===== src/rtl/vga_timing_gen.sv =====
// Parametrised VGA raster timing generator: horizontal/vertical counters, registered
// sync/blank/position decodes aligned to the counters, clock enable, restart, frame counter.
module vga_timing_gen #(
    parameter int H_ACTIVE   = 640,
    parameter int H_FP       = 16,
    parameter int H_SYNC     = 96,
    parameter int H_BP       = 48,
    parameter int V_ACTIVE   = 480,
    parameter int V_FP       = 10,
    parameter int V_SYNC     = 2,
    parameter int V_BP       = 33,
    parameter int H_SYNC_POL = 0,
    parameter int V_SYNC_POL = 0,
    parameter int FRAME_W    = 8,
    localparam int H_TOTAL   = H_ACTIVE + H_FP + H_SYNC + H_BP,
    localparam int V_TOTAL   = V_ACTIVE + V_FP + V_SYNC + V_BP,
    localparam int HW        = $clog2(H_TOTAL),
    localparam int VW        = $clog2(V_TOTAL)
) (
    input  logic               pixelClk,
    input  logic               rst,
    input  logic               en,
    input  logic               restart,
    output logic [HW-1:0]      hCount,
    output logic [VW-1:0]      vCount,
    output logic               hSync,
    output logic               vSync,
    output logic               videoActive,
    output logic               endOfLine,
    output logic               endOfFrame,
    output logic               frameStart,
    output logic [FRAME_W-1:0] frameCount
);

    if (H_ACTIVE == 0 || H_FP == 0 || H_SYNC == 0 || H_BP == 0 ||
        V_ACTIVE == 0 || V_FP == 0 || V_SYNC == 0 || V_BP == 0) begin : g_param_check
        $error("vga_timing_gen: active, porch and sync parameters must all be non-zero");
    end

    // Every boundary is strictly below the total, so it fits in the counter width.
    localparam logic [HW-1:0] H_LAST       = HW'(H_TOTAL - 1);
    localparam logic [HW-1:0] H_ACT_END    = HW'(H_ACTIVE);
    localparam logic [HW-1:0] H_SYNC_START = HW'(H_ACTIVE + H_FP);
    localparam logic [HW-1:0] H_SYNC_END   = HW'(H_ACTIVE + H_FP + H_SYNC);
    localparam logic [VW-1:0] V_LAST       = VW'(V_TOTAL - 1);
    localparam logic [VW-1:0] V_ACT_END    = VW'(V_ACTIVE);
    localparam logic [VW-1:0] V_SYNC_START = VW'(V_ACTIVE + V_FP);
    localparam logic [VW-1:0] V_SYNC_END   = VW'(V_ACTIVE + V_FP + V_SYNC);
    localparam logic          H_ASSERT     = (H_SYNC_POL != 0);
    localparam logic          V_ASSERT     = (V_SYNC_POL != 0);

    logic [HW-1:0]      h_next;
    logic [VW-1:0]      v_next;
    logic [FRAME_W-1:0] frame_next;
    logic               h_wrap;
    logic               v_wrap;
    logic               hsync_next;
    logic               vsync_next;
    logic               active_next;
    logic               eol_next;
    logic               eof_next;
    logic               start_next;

    always_comb begin
        h_wrap     = (hCount == H_LAST);
        v_wrap     = (vCount == V_LAST);
        h_next     = hCount;
        v_next     = vCount;
        frame_next = frameCount;
        if (restart) begin
            h_next = '0;
            v_next = '0;
        end else if (en) begin
            h_next = h_wrap ? '0 : hCount + 1'b1;
            if (h_wrap) begin
                v_next = v_wrap ? '0 : vCount + 1'b1;
            end
            if (h_wrap && v_wrap) begin
                frame_next = frameCount + 1'b1;
            end
        end
    end

    // Decode the next counter values so the registered flags line up with the counters.
    always_comb begin
        hsync_next  = ((h_next >= H_SYNC_START) && (h_next < H_SYNC_END)) ? H_ASSERT : ~H_ASSERT;
        vsync_next  = ((v_next >= V_SYNC_START) && (v_next < V_SYNC_END)) ? V_ASSERT : ~V_ASSERT;
        active_next = (h_next < H_ACT_END) && (v_next < V_ACT_END);
        eol_next    = (h_next == H_LAST);
        eof_next    = (h_next == H_LAST) && (v_next == V_LAST);
        start_next  = (h_next == '0) && (v_next == '0);
    end

    always_ff @(posedge pixelClk or posedge rst) begin
        if (rst) begin
            hCount      <= '0;
            vCount      <= '0;
            frameCount  <= '0;
            hSync       <= ~H_ASSERT;
            vSync       <= ~V_ASSERT;
            videoActive <= 1'b1;
            endOfLine   <= 1'b0;
            endOfFrame  <= 1'b0;
            frameStart  <= 1'b1;
        end else begin
            hCount      <= h_next;
            vCount      <= v_next;
            frameCount  <= frame_next;
            hSync       <= hsync_next;
            vSync       <= vsync_next;
            videoActive <= active_next;
            endOfLine   <= eol_next;
            endOfFrame  <= eof_next;
            frameStart  <= start_next;
        end
    end

endmodule


===== config.mk =====
export PLATFORM = asap7
export DESIGN_NAME = vga_timing_gen
export DESIGN_NICKNAME = d
export VERILOG_FILES = /design/src/rtl/vga_timing_gen.sv
export SDC_FILE = /design/constraint.sdc
export NUM_CORES = 1
export LEC_CHECK = 0
export BUFFER_PORTS_ARGS = -buffer_cell BUFx2_ASAP7_75t_R
export CAP_MARGIN = 20
export CORE_ASPECT_RATIO = 2
export CORE_UTILIZATION = 61
export CORNER = BC
export DETAILED_ROUTE_END_ITERATION = 16
export GPL_TIMING_DRIVEN = 1
export PLACE_DENSITY = 0.91
export SLEW_MARGIN = 10
export SYNTH_ARGS = -nofsm -noshare
export SYNTH_HDL_FRONTEND = slang
export SYNTH_SLANG_ARGS = --single-unit

===== constraint.sdc =====
# times in ps, capacitances in fF
create_clock -name pixelClk -period 799 [get_ports pixelClk]
set_input_delay 0 -clock pixelClk [delete_from_list [all_inputs] [get_ports pixelClk]]
set_output_delay 0 -clock pixelClk [all_outputs]
set_load 0.5 [all_outputs]

==> results of run 1 <==
-- kinds of logic after synthesis --
family,after synthesis,synth area share (%)
xor+xnor,17,9.616
compound gates,14,5.422
simple gates,83,29.46
other cells,1,0.1535
flops,34,45.22
buf+inv,61,10.13
-- layer usage --
metal  vias up  share of wire (%)
M1         797                  -
M2        1099                 26
M3         160                 59
M4          32                9.7
M5           0                4.6
M6           0                  0
M7           -                  0
-- registers in the layout, indices dropped and copies added (netlist names) --
register	cells
endOfFrame	1
endOfLine	1
frameCount	8
frameStart	1
hCount	10
hSync	1
vCount	10
vSync	1
videoActive	1
-- worst max-delay path: cells and delay by family, from the launching register on --
| family | cells | cell delay, ps |
|---|---|---|
| xor+xnor | 1 | 21 |
| simple gates | 6 | 186 |
| flops | 1 | 62 |
-- synth_stat cells (all sizes together) --
cell type and count:
AND4 4, AND3 10, NOR3 2, OAI21 1, XNOR2 17, OR2 4, OR5 4, OR4 12
NAND2 6, AO221 3, AOI22 1, BUF 4, DFFASRHQN 34, AO21 6, TIEHI 1, INV 57
AND5 6, NOR2 10, OA211 1, AND2 10, OA21 2, OR3 15
-- cell type report --
cell class                 instances  area [sq um]
multi-input combinational        114         12.68
inverter                          57         2.522
tie                               34         1.487
sequential                        34         12.89
tap                               70         2.041
clock buffer                       8        0.8456
timing repair buffer              41         2.989
fill                             212         9.958
-- how the worst min path moves through the flow --
stage	slack, ps	startpoint	endpoint
2_1_floorplan	7	en	hCount[0]
3_3_place_gp	24	en	hCount[0]
3_5_place_dp	24	en	hCount[0]
4_1_cts	4	en	hCount[0]
5_1_grt	4	en	hCount[0]
6_report	4	en	hCount[0]
-- power groups by stage --
stage	sequential (mW)	combinational (mW)	clock, mW
floorplan	0.0438	0.00777	0
CTS	0.0430	0.0100	0.0453
finish	0.0430	0.0101	0.0449
global placement	0.0443	0.00950	0
detailed placement	0.0443	0.00959	0
global route	0.0431	0.0107	0.0470
-- per-stage QoR --
| step | hold WS [ps] | area (sq um) | std cells |
|---|---|---|---|
| after floorplan | 6.619 | 29.95 | 243 |
| after global placement | 23.58 | 34.32 | 346 |
| after detailed placement | 23.59 | 34.32 | 346 |
| after CTS | 3.970 | 35.46 | 358 |
| after global routing | 3.534 | 35.46 | 358 |
| final | 3.967 | 35.46 | 358 |
==> qor.csv, run 1 <==
metric;value;unit
flops & latches, synth;34;
vias in the first global route;1982;
VDD IR max;1391;uV
PwrDens;2764;mW/mm^2
Post-CTS Setup Inserts;0;
Required @ worst endpoint;824;ps
cells resized by post-CTS repair;0;
Crit path largest cell delay;62;ps
clock share of power;45.9;%
commonest cells after routing, fill and taps aside;55 x INVx1, 47 x BUFx2, 34 x DFFASRHQNx1, 34 x TIEHIx1, 16 x XNOR2x2;
Internal Pwr Total;69.62;uW
DR vias;2088;
setup slack, reg-to-reg;515;ps
Antenna Cells;0;
Slowest cell on crit path;DFFASRHQNx1;
Max FO, Critical Path;7;
Yosys top cell by area;DFFASRHQNx1;
Distinct cells, synth;27;
Worst Setup SP;hCount[2];
Avg Cell Area, Syn;0.1357;sq um
WL/cell;1.637;um
first-pass GRT wire length;919;um
Die ar.;79.71;sq um
R2R cell count;7;
grt M2 use;16.11;%
Initial Util;62.76;%
unrepaired setup endpoints after global routing;false;
Max Slew Vio Count;0;
final setup fails;0;
Core Rows;35;
CTS tree;done;
fmax;3518;MHz
number of buffers on the longest clock path;2;
Worst Setup Slack, final;514.8;ps
Max Cap Viol;0;
CP endpoint kind;flop;
cts hold-fix bufs;4;
Power, Total;98.02;uW
worst r2r src;hCount[2];
grt M4 use;2.795;%
initial DRC count;18;
final wirelength;586;um
sequential area share after synthesis;45.22;%
gr busiest metal;M3;
top-area cell type share of the netlist area;45.22;%
Final Skew;3.626;ps
TNS Setup;0;ps
Sw Pwr;28.38;uW
worst-path cell chain;OR4x1 -> OR5x1 -> XNOR2x1 -> NAND2x1 -> AND3x4 -> AND5x2 -> AND5x2;
WP data arrival;309;ps
IO Count;38;
outcome;completed;
Critical Path Source Type;flop;
M3 Wirelength;348;um
CTS Buf Count;5;
clk sink count;34;
worst hold path type;primary input to flop;
clk slew on worst S/H paths;22;ps
core box area;45.42;sq um
Die H;11.67;um
combinational share of power;10.3;%
clock latency on the worst-skew pair;38;ps
drt first pass iters;2;
synth warn;1;
M3 track demand over resource;22.22;%
worst setup path endpoint;endOfFrame;
Routed Antenna Nets;0;
mean number of vias per cell;5.832;
Switching Fraction;28.96;%
DRC viols;0;
synthesis-to-finish area growth;24.40;%
Mapped Area;28.50;sq um
GRT Resource Usage Total;9.430;%
root buf cell;BUFx2;
Worst Tran Pin Value;216.3;ps
dpl ws;520.1;ps
crit-path most repeated cell;AND5x2;
M4 wire len;57;um
largest net degree at the start of global routing;35;
Final Hold Viols;0;
fin util;78.07;%
Max H-tree Level;2;
top cells by area, synth;DFFASRHQNx1 45%, XNOR2x2 9.0%, INVx1 8.4%;
RR Endpoint;endOfFrame;
sequential share of power;43.9;%
Syn Inst Count;210;
total gr overflow;0;
HPWL Detailed;462;um
P_leak;17.73;nW
commonest non-fill, non-tap cell in the layout;INVx1;
WL M2;153;um
final net count;291;
routability congestion estimate;0.5796;
Slew HR;32.40;%
post-layout minimum cycle time;284.2;ps
worst hold stages;5;
Final period util;35.57;%
Die Wd;6.833;um
layout cell share with drive strength beyond 1;30.21;%
IO buf count;37;
Setup CP Type;flop to flop;
No activity file was read; power rests on OpenSTA's default activity.
==> inputs of run 2 (changes only) <==
- CORE_UTILIZATION: 61 -> 51
- PLACE_DENSITY: 0.91 -> 0.82
- clock period: 799 -> 250 ps (I/O delays scaled with it)
==> run 2 against run 1 <==
Compared with the run above: the run now ends with hold timing, setup timing unresolved; highest routed layer unchanged; largest power group is now registers; first-iteration DRC count up 120%; sequential power increased to 3.2 times the previous value; global-route usage down 0.69 points; combinational power rose to 3.5 times the previous value; critical path depth stayed put; largest cell class unchanged; flip-flop and latch count unchanged; power grew to 2.9 times the previous value.
==> qor.csv, run 2 (synthesis results as in run 1) <==
metric;value;unit;change
outcome;finished, violations left;;
failing checks;hold timing, setup timing;;
synthesis-to-finish area growth;31.56;%;
CP endpoint kind;flop;;
Fin Hold WS;-0.03202;ps;-3.999 ps
post-layout minimum cycle time;256.8;ps;-27.45 ps
layout cell share with drive strength beyond 1;35.90;%;+5.7 points
number of buffers on the longest clock path;2;;unchanged
fin util;69.78;%;-8.3 points
CTS tree;done;;
core box area;53.74;sq um;+18%
Die H;12.57;um;+7.8%
PwrDens;7583;mW/mm^2;+170%
combinational share of power;12.5;%;+2.2 points
M3 Wirelength;375;um;+7.8%
setup slack, reg-to-reg;-7;ps;-522 ps
Final Skew;3.986;ps;+0.3605 ps
register area;12.89;sq um;unchanged
Final Hold Viols;2;;+2
final setup fails;3;;+3
IO Count;38;;unchanged
worst setup path endpoint;endOfFrame;;
Routed Antenna Nets;0;;unchanged
initial DRC count;39;;+21
drt first pass iters;4;;+2
Slew HR;56.47;%;+24 points
routability congestion estimate;0.5460;;-5.8%
Sw Pwr;102.3;uW;+260%
P_leak;20.87;nW;+18%
sequential share of power;48.1;%;+4.2 points
DR vias;2181;;+4.5%
Worst Tran Pin Value;139.3;ps;-77.03 ps
RR Endpoint;endOfFrame;;
Worst Setup Slack, final;-6.781;ps;-521.6 ps
M4 wire len;55;um;-3.5%
total gr overflow;0;;unchanged
CTS Buf Count;5;;unchanged
biggest regs;hCount: 10 flops, vCount: 10 flops, frameCount: 8 flops;;
Worst Setup SP;hCount[1];;
R2R cell count;7;;unchanged
Critical Path Source Type;flop;;
Die Wd;7.286;um;+6.6%
WL/cell;1.585;um;-3.2%
VDD IR max;4632;uV;+230%
commonest non-fill, non-tap cell in the layout;INVx1;;
clk sink count;34;;unchanged
Internal Pwr Total;182.1;uW;+160%
final wirelength;615;um;+4.9%
clock share of power;39.4;%;-6.5 points
Antenna Cells;0;;unchanged
Core Rows;38;;+8.6%
Switching Fraction;35.97;%;+7.0 points
Die ar.;91.60;sq um;+15%
worst hold path type;primary input to async pin;;
commonest cells after routing, fill and taps aside;54 x INVx1, 47 x BUFx2, 34 x DFFASRHQNx1, 34 x TIEHIx1, 23 x BUFx3;;
Setup CP Type;flop to flop;;
clock latency on the worst-skew pair;40;ps;+2 ps
Initial Util;53.04;%;-9.7 points
root buf cell;BUFx2;;
first-pass GRT wire length;994;um;+8.2%
Max Cap Viol;0;;unchanged
mean number of vias per cell;5.621;;-3.6%
clk slew on worst S/H paths;27;ps;+5 ps
HPWL Detailed;501.8;um;+8.6%
WL M2;158;um;+3.3%
DRC viols;0;;unchanged
area of the multi-input gates;12.68;sq um;unchanged
Max Slew Vio Count;0;;unchanged
Cells after DPL;369;;+6.6%
fill count;324;;+53%
IO buf count;37;;unchanged
largest net degree at the start of global routing;22;;-37%
WP data arrival;284;ps;-25 ps
Max FO, Critical Path;4;;-3
final non-filler cell total;388;;+8.4%
vias in the first global route;2121;;+7.0%
unrepaired setup endpoints after global routing;true;;
TNS Setup;-14.05;ps;-14.05 ps
Max H-tree Level;2;;unchanged
final net count;315;;+8.2%
worst r2r src;hCount[1];;
Required @ worst endpoint;277;ps;-546 ps
Final period util;102.7;%;+67 points
fmax;3894;MHz;+11%
Power, Total;284.4;uW;+190%
GRT Resource Usage Total;8.742;%;-0.69 points
-- run 2: cell count changes in the layout (fill, tap and decap cells not counted), sizes merged --
| cell | previous run | this run |
|---|---|---|
| BUF | 49 | 70 |
| INV | 57 | 60 |
-- run 2: worst max-delay path, cell delays in order (launching register included) --
cell	delay (ps)
DFFASRHQNx1	47
OR4x1	37
OR5x1	42
NOR2x1	14
AO221x1	27
AND2x2	17
AND4x1	27
AND5x2	30
-- run 2: per-layer routing --
metal,up-vias,GRT usage (%),share of wire (%)
M1,844,-,-
M2,1180,14.14,26
M3,126,21.22,61
M4,31,2.907,8.9
M5,0,3.307,4.2
M6,0,0,0
M7,-,0,0
-- run 2: timing repair --
item,in CTS,in global routing
hold endpoints to repair,26,0
setup buffers,2,4
hold buffers,5,0
resized for setup,1,0
endpoints found under the setup margin,3,5
pin swaps,2,9
-- run 2: power by group through the flow --
stage / combinational (mW) / sequential (mW) / clock [mW]
floorplan: 0.0248 / 0.140 / 0
global placement: 0.0324 / 0.141 / 0
detailed placement: 0.0326 / 0.141 / 0
CTS: 0.0345 / 0.137 / 0.113
global route: 0.0376 / 0.137 / 0.118
finish: 0.0355 / 0.137 / 0.112
-- run 2: metrics by stage --
| step | setup WS (ps) | hold WS (ps) | cell area [sq um] |
|---|---|---|---|
| CTS | -2.218 | 0.09046 | 37.15 |
| detailed placement | 2.026 | 23.95 | 35.98 |
| floorplan | -11.70 | 6.619 | 29.95 |
| global route | -8.443 | 0.3626 | 37.50 |
| global placement | 4.762 | 22.22 | 35.98 |
| finish | -6.781 | -0.03202 | 37.50 |
-- run 2: final cells by class --
cell class | instances | area share [%]
Clock inverter | 3 | 0.6610
Tie cell | 34 | 3.966
Tap cell | 76 | 5.910
Sequential cell | 34 | 34.37
Multi-Input combinational cell | 114 | 33.83
Timing Repair Buffer | 65 | 13.53
Clock buffer | 5 | 0.9720
Inverter | 57 | 6.765
-- run 2: worst min path at each step --
| stage | startpoint | to | slack (ps) | cells past startpoint |
|---|---|---|---|---|
| floorplan | en | hCount[0] | 7 | 2 |
| global placement | en | hCount[0] | 22 | 3 |
| detailed placement | en | hCount[0] | 24 | 3 |
| CTS | en | hCount[0] | 0.09 | 5 |
| global route | rst | frameCount[6] | 0.4 | 3 |
| finish | rst | vCount[2] | -0.03 | 3 |
==> inputs of run 3 (changes only) <==
- CORE_UTILIZATION: 51 -> 52
- CTS_BUF_LIST: not set -> BUFx4_ASAP7_75t_R
- PLACE_DENSITY: 0.82 -> 0.83
==> run 3 against run 2 <==
Compared with the run above: the flow finishes with violations (setup timing); final cell count decreased by 0.26%; fmax increased by 2.1%; global-route usage about the same; clock skew decreased by 1.4 ps; worst setup slack improved by 5.2 ps; via count increased by 1.1%; core utilization increased by 0.78 points; cell area about the same; die area decreased by 1.5%; clock power increased by 14%; critical path type unchanged.
==> qor.csv, run 3 (synthesis results as in run 1) <==
metric;value;unit;change
outcome;finished, violations left;;
failing checks;setup timing;;
Antenna Cells;0;;unchanged
fmax;3975;MHz;+2.1%
commonest non-fill, non-tap cell in the layout;INVx1;;
IO buf count;37;;unchanged
Max Slew Vio Count;0;;unchanged
first-pass GRT wire length;973;um;-2.1%
routability congestion estimate;0.5605;;+2.7%
Worst Setup Slack, final;-1.575;ps;+5.206 ps
total gr overflow;0;;unchanged
Die ar.;90.22;sq um;-1.5%
worst hold stages;5;;
biggest regs;hCount: 10 flops, vCount: 10 flops, frameCount: 8 flops;;
Final Skew;2.611;ps;-1.376 ps
clock latency on the worst-skew pair;41;ps;about the same
HPWL Detailed;503.8;um;+0.40%
Slew HR;48.25;%;-8.2 points
Die Wd;7.235;um;-0.70%
initial DRC count;31;;-21%
Routed Antenna Nets;0;;unchanged
Max Cap Viol;0;;unchanged
vias in the first global route;2136;;+0.71%
root buf cell;BUFx4;;
Worst Tran Pin Value;165.6;ps;+26.30 ps
drt first pass iters;2;;-2
DRC viols;0;;unchanged
Critical Path Source Type;flop;;
Final period util;100.6;%;-2.1 points
clk slew on worst S/H paths;16;ps;-10 ps
M3 track demand over resource;21.64;%;+0.42 points
number of buffers on the longest clock path;2;;unchanged
Setup CP Type;flop to flop;;
commonest cells after routing, fill and taps aside;54 x INVx1, 42 x BUFx2, 34 x DFFASRHQNx1, 34 x TIEHIx1, 22 x BUFx3;;
GRT Resource Usage Total;8.763;%;+0.021 points
CP endpoint kind;flop;;
gr busiest metal;M3;;
grt M2 use;13.95;%;-0.19 points
largest net degree at the start of global routing;26;;+18%
DR vias;2206;;+1.1%
Required @ worst endpoint;277;ps;about the same
WP data arrival;279;ps;-5 ps
synthesis-to-finish area growth;31.66;%;about the same
Initial Util;53.59;%;+0.55 points
PwrDens;8051;mW/mm^2;+6.2%
final wirelength;633;um;+2.9%
core box area;53.19;sq um;-1.0%
Cell Area, Placed;36.07;sq um;+0.24%
Finished Cell Area;37.53;sq um;about the same
Max FO, Critical Path;4;;unchanged
P_leak;20.78;nW;-0.46%
IO Count;38;;unchanged
Die H;12.47;um;-0.81%
VDD IR max;4798;uV;+3.6%
grt M4 use;2.653;%;-0.25 points
CTS tree;done;;
fin util;70.56;%;+0.78 points
worst hold path type;primary input to flop;;
R2R cell count;7;;unchanged
Core Rows;38;;unchanged
clk sink count;34;;unchanged
post-layout minimum cycle time;251.6;ps;-5.206 ps
Max H-tree Level;2;;unchanged
final net count;314;;-0.32%
mean number of vias per cell;5.700;;+1.4%
CTS Buf Count;5;;unchanged
layout cell share with drive strength beyond 1;35.69;%;-0.21 points
WL/cell;1.636;um;+3.2%
final setup fails;2;;-1
unrepaired setup endpoints after global routing;true;;
Final Hold Viols;0;;-2
-- run 3: cell types whose count changed in the layout (fill, tap and decap cells not counted), sizes merged --
cell,before,now
INV,60,59
-- run 3: path summary, 6_finish.rpt --
check | startpoint | to | slack, ps
max reg2reg | hCount[4] | endOfFrame | -2
max in group asynchronous | rst | vCount[3] | 171
min reg2reg | frameCount[7] | frameCount[7] | 52
min in group asynchronous | rst | endOfLine | 10
min | en | hCount[0] | 1
max | hCount[4] | endOfFrame | -2
-- run 3: through the flow --
| stage | setup TNS [ps] | power, mW | hold WS, ps | worst slack [ps] | instances |
|---|---|---|---|---|---|
| finish | -1.691 | 0.3022 | 1.431 | -1.575 | 387 |
| global route | -19.12 | 0.3113 | 2.097 | -5.535 | 387 |
| CTS | 0 | 0.3021 | 0.2229 | 0.06001 | 383 |
| detailed placement | 0 | 0.1746 | 22.49 | 4.177 | 370 |
| global placement | 0 | 0.1743 | 21.98 | 4.832 | 370 |
| floorplan | -15.48 | 0.1647 | 6.619 | -11.70 | 243 |
-- run 3: critical path: stages (launching register included) --
cell and delay [ps]:
DFFASRHQNx1 44, OR4x1 38, OR5x1 41, NOR2x1 14, AO221x1 27, AND2x2 16, AND4x1 26, AND5x2 30
-- run 3: per-layer routing --
layer	wire (um)	up-vias
M1	-	842
M2	164	1192
M3	388	138
M4	49	34
M5	29	0
M6	0	0
M7	0	-
-- run 3: final cells by class --
class                      count  area (sq um)
timing repair buffer          64         4.986
clock buffer                   6        0.6124
tap                           76         2.216
sequential                    34         12.89
tie                           34         1.487
clock inverter                 2        0.1166
multi-input combinational    114         12.68
inverter                      57         2.537
fill                         295         15.66
-- run 3: where the power goes --
| group | internal (mW) | switching [mW] | leakage (nW) |
|---|---|---|---|
| clock network | 0.0598 | 0.0684 | 0.522 |
| logic | 0.0150 | 0.0215 | 16.6 |
| registers | 0.134 | 0.00350 | 3.65 |
| total | 0.209 | 0.0934 | 20.8 |
-- run 3: what timing repair did --
item | 4_1_cts | 5_1_grt
hold endpoints to repair | 17 | 0
setup endpoints to repair | 0 | 5
resized for setup | 0 | 1
hold buffers | 5 | 0
setup buffers | 0 | 4
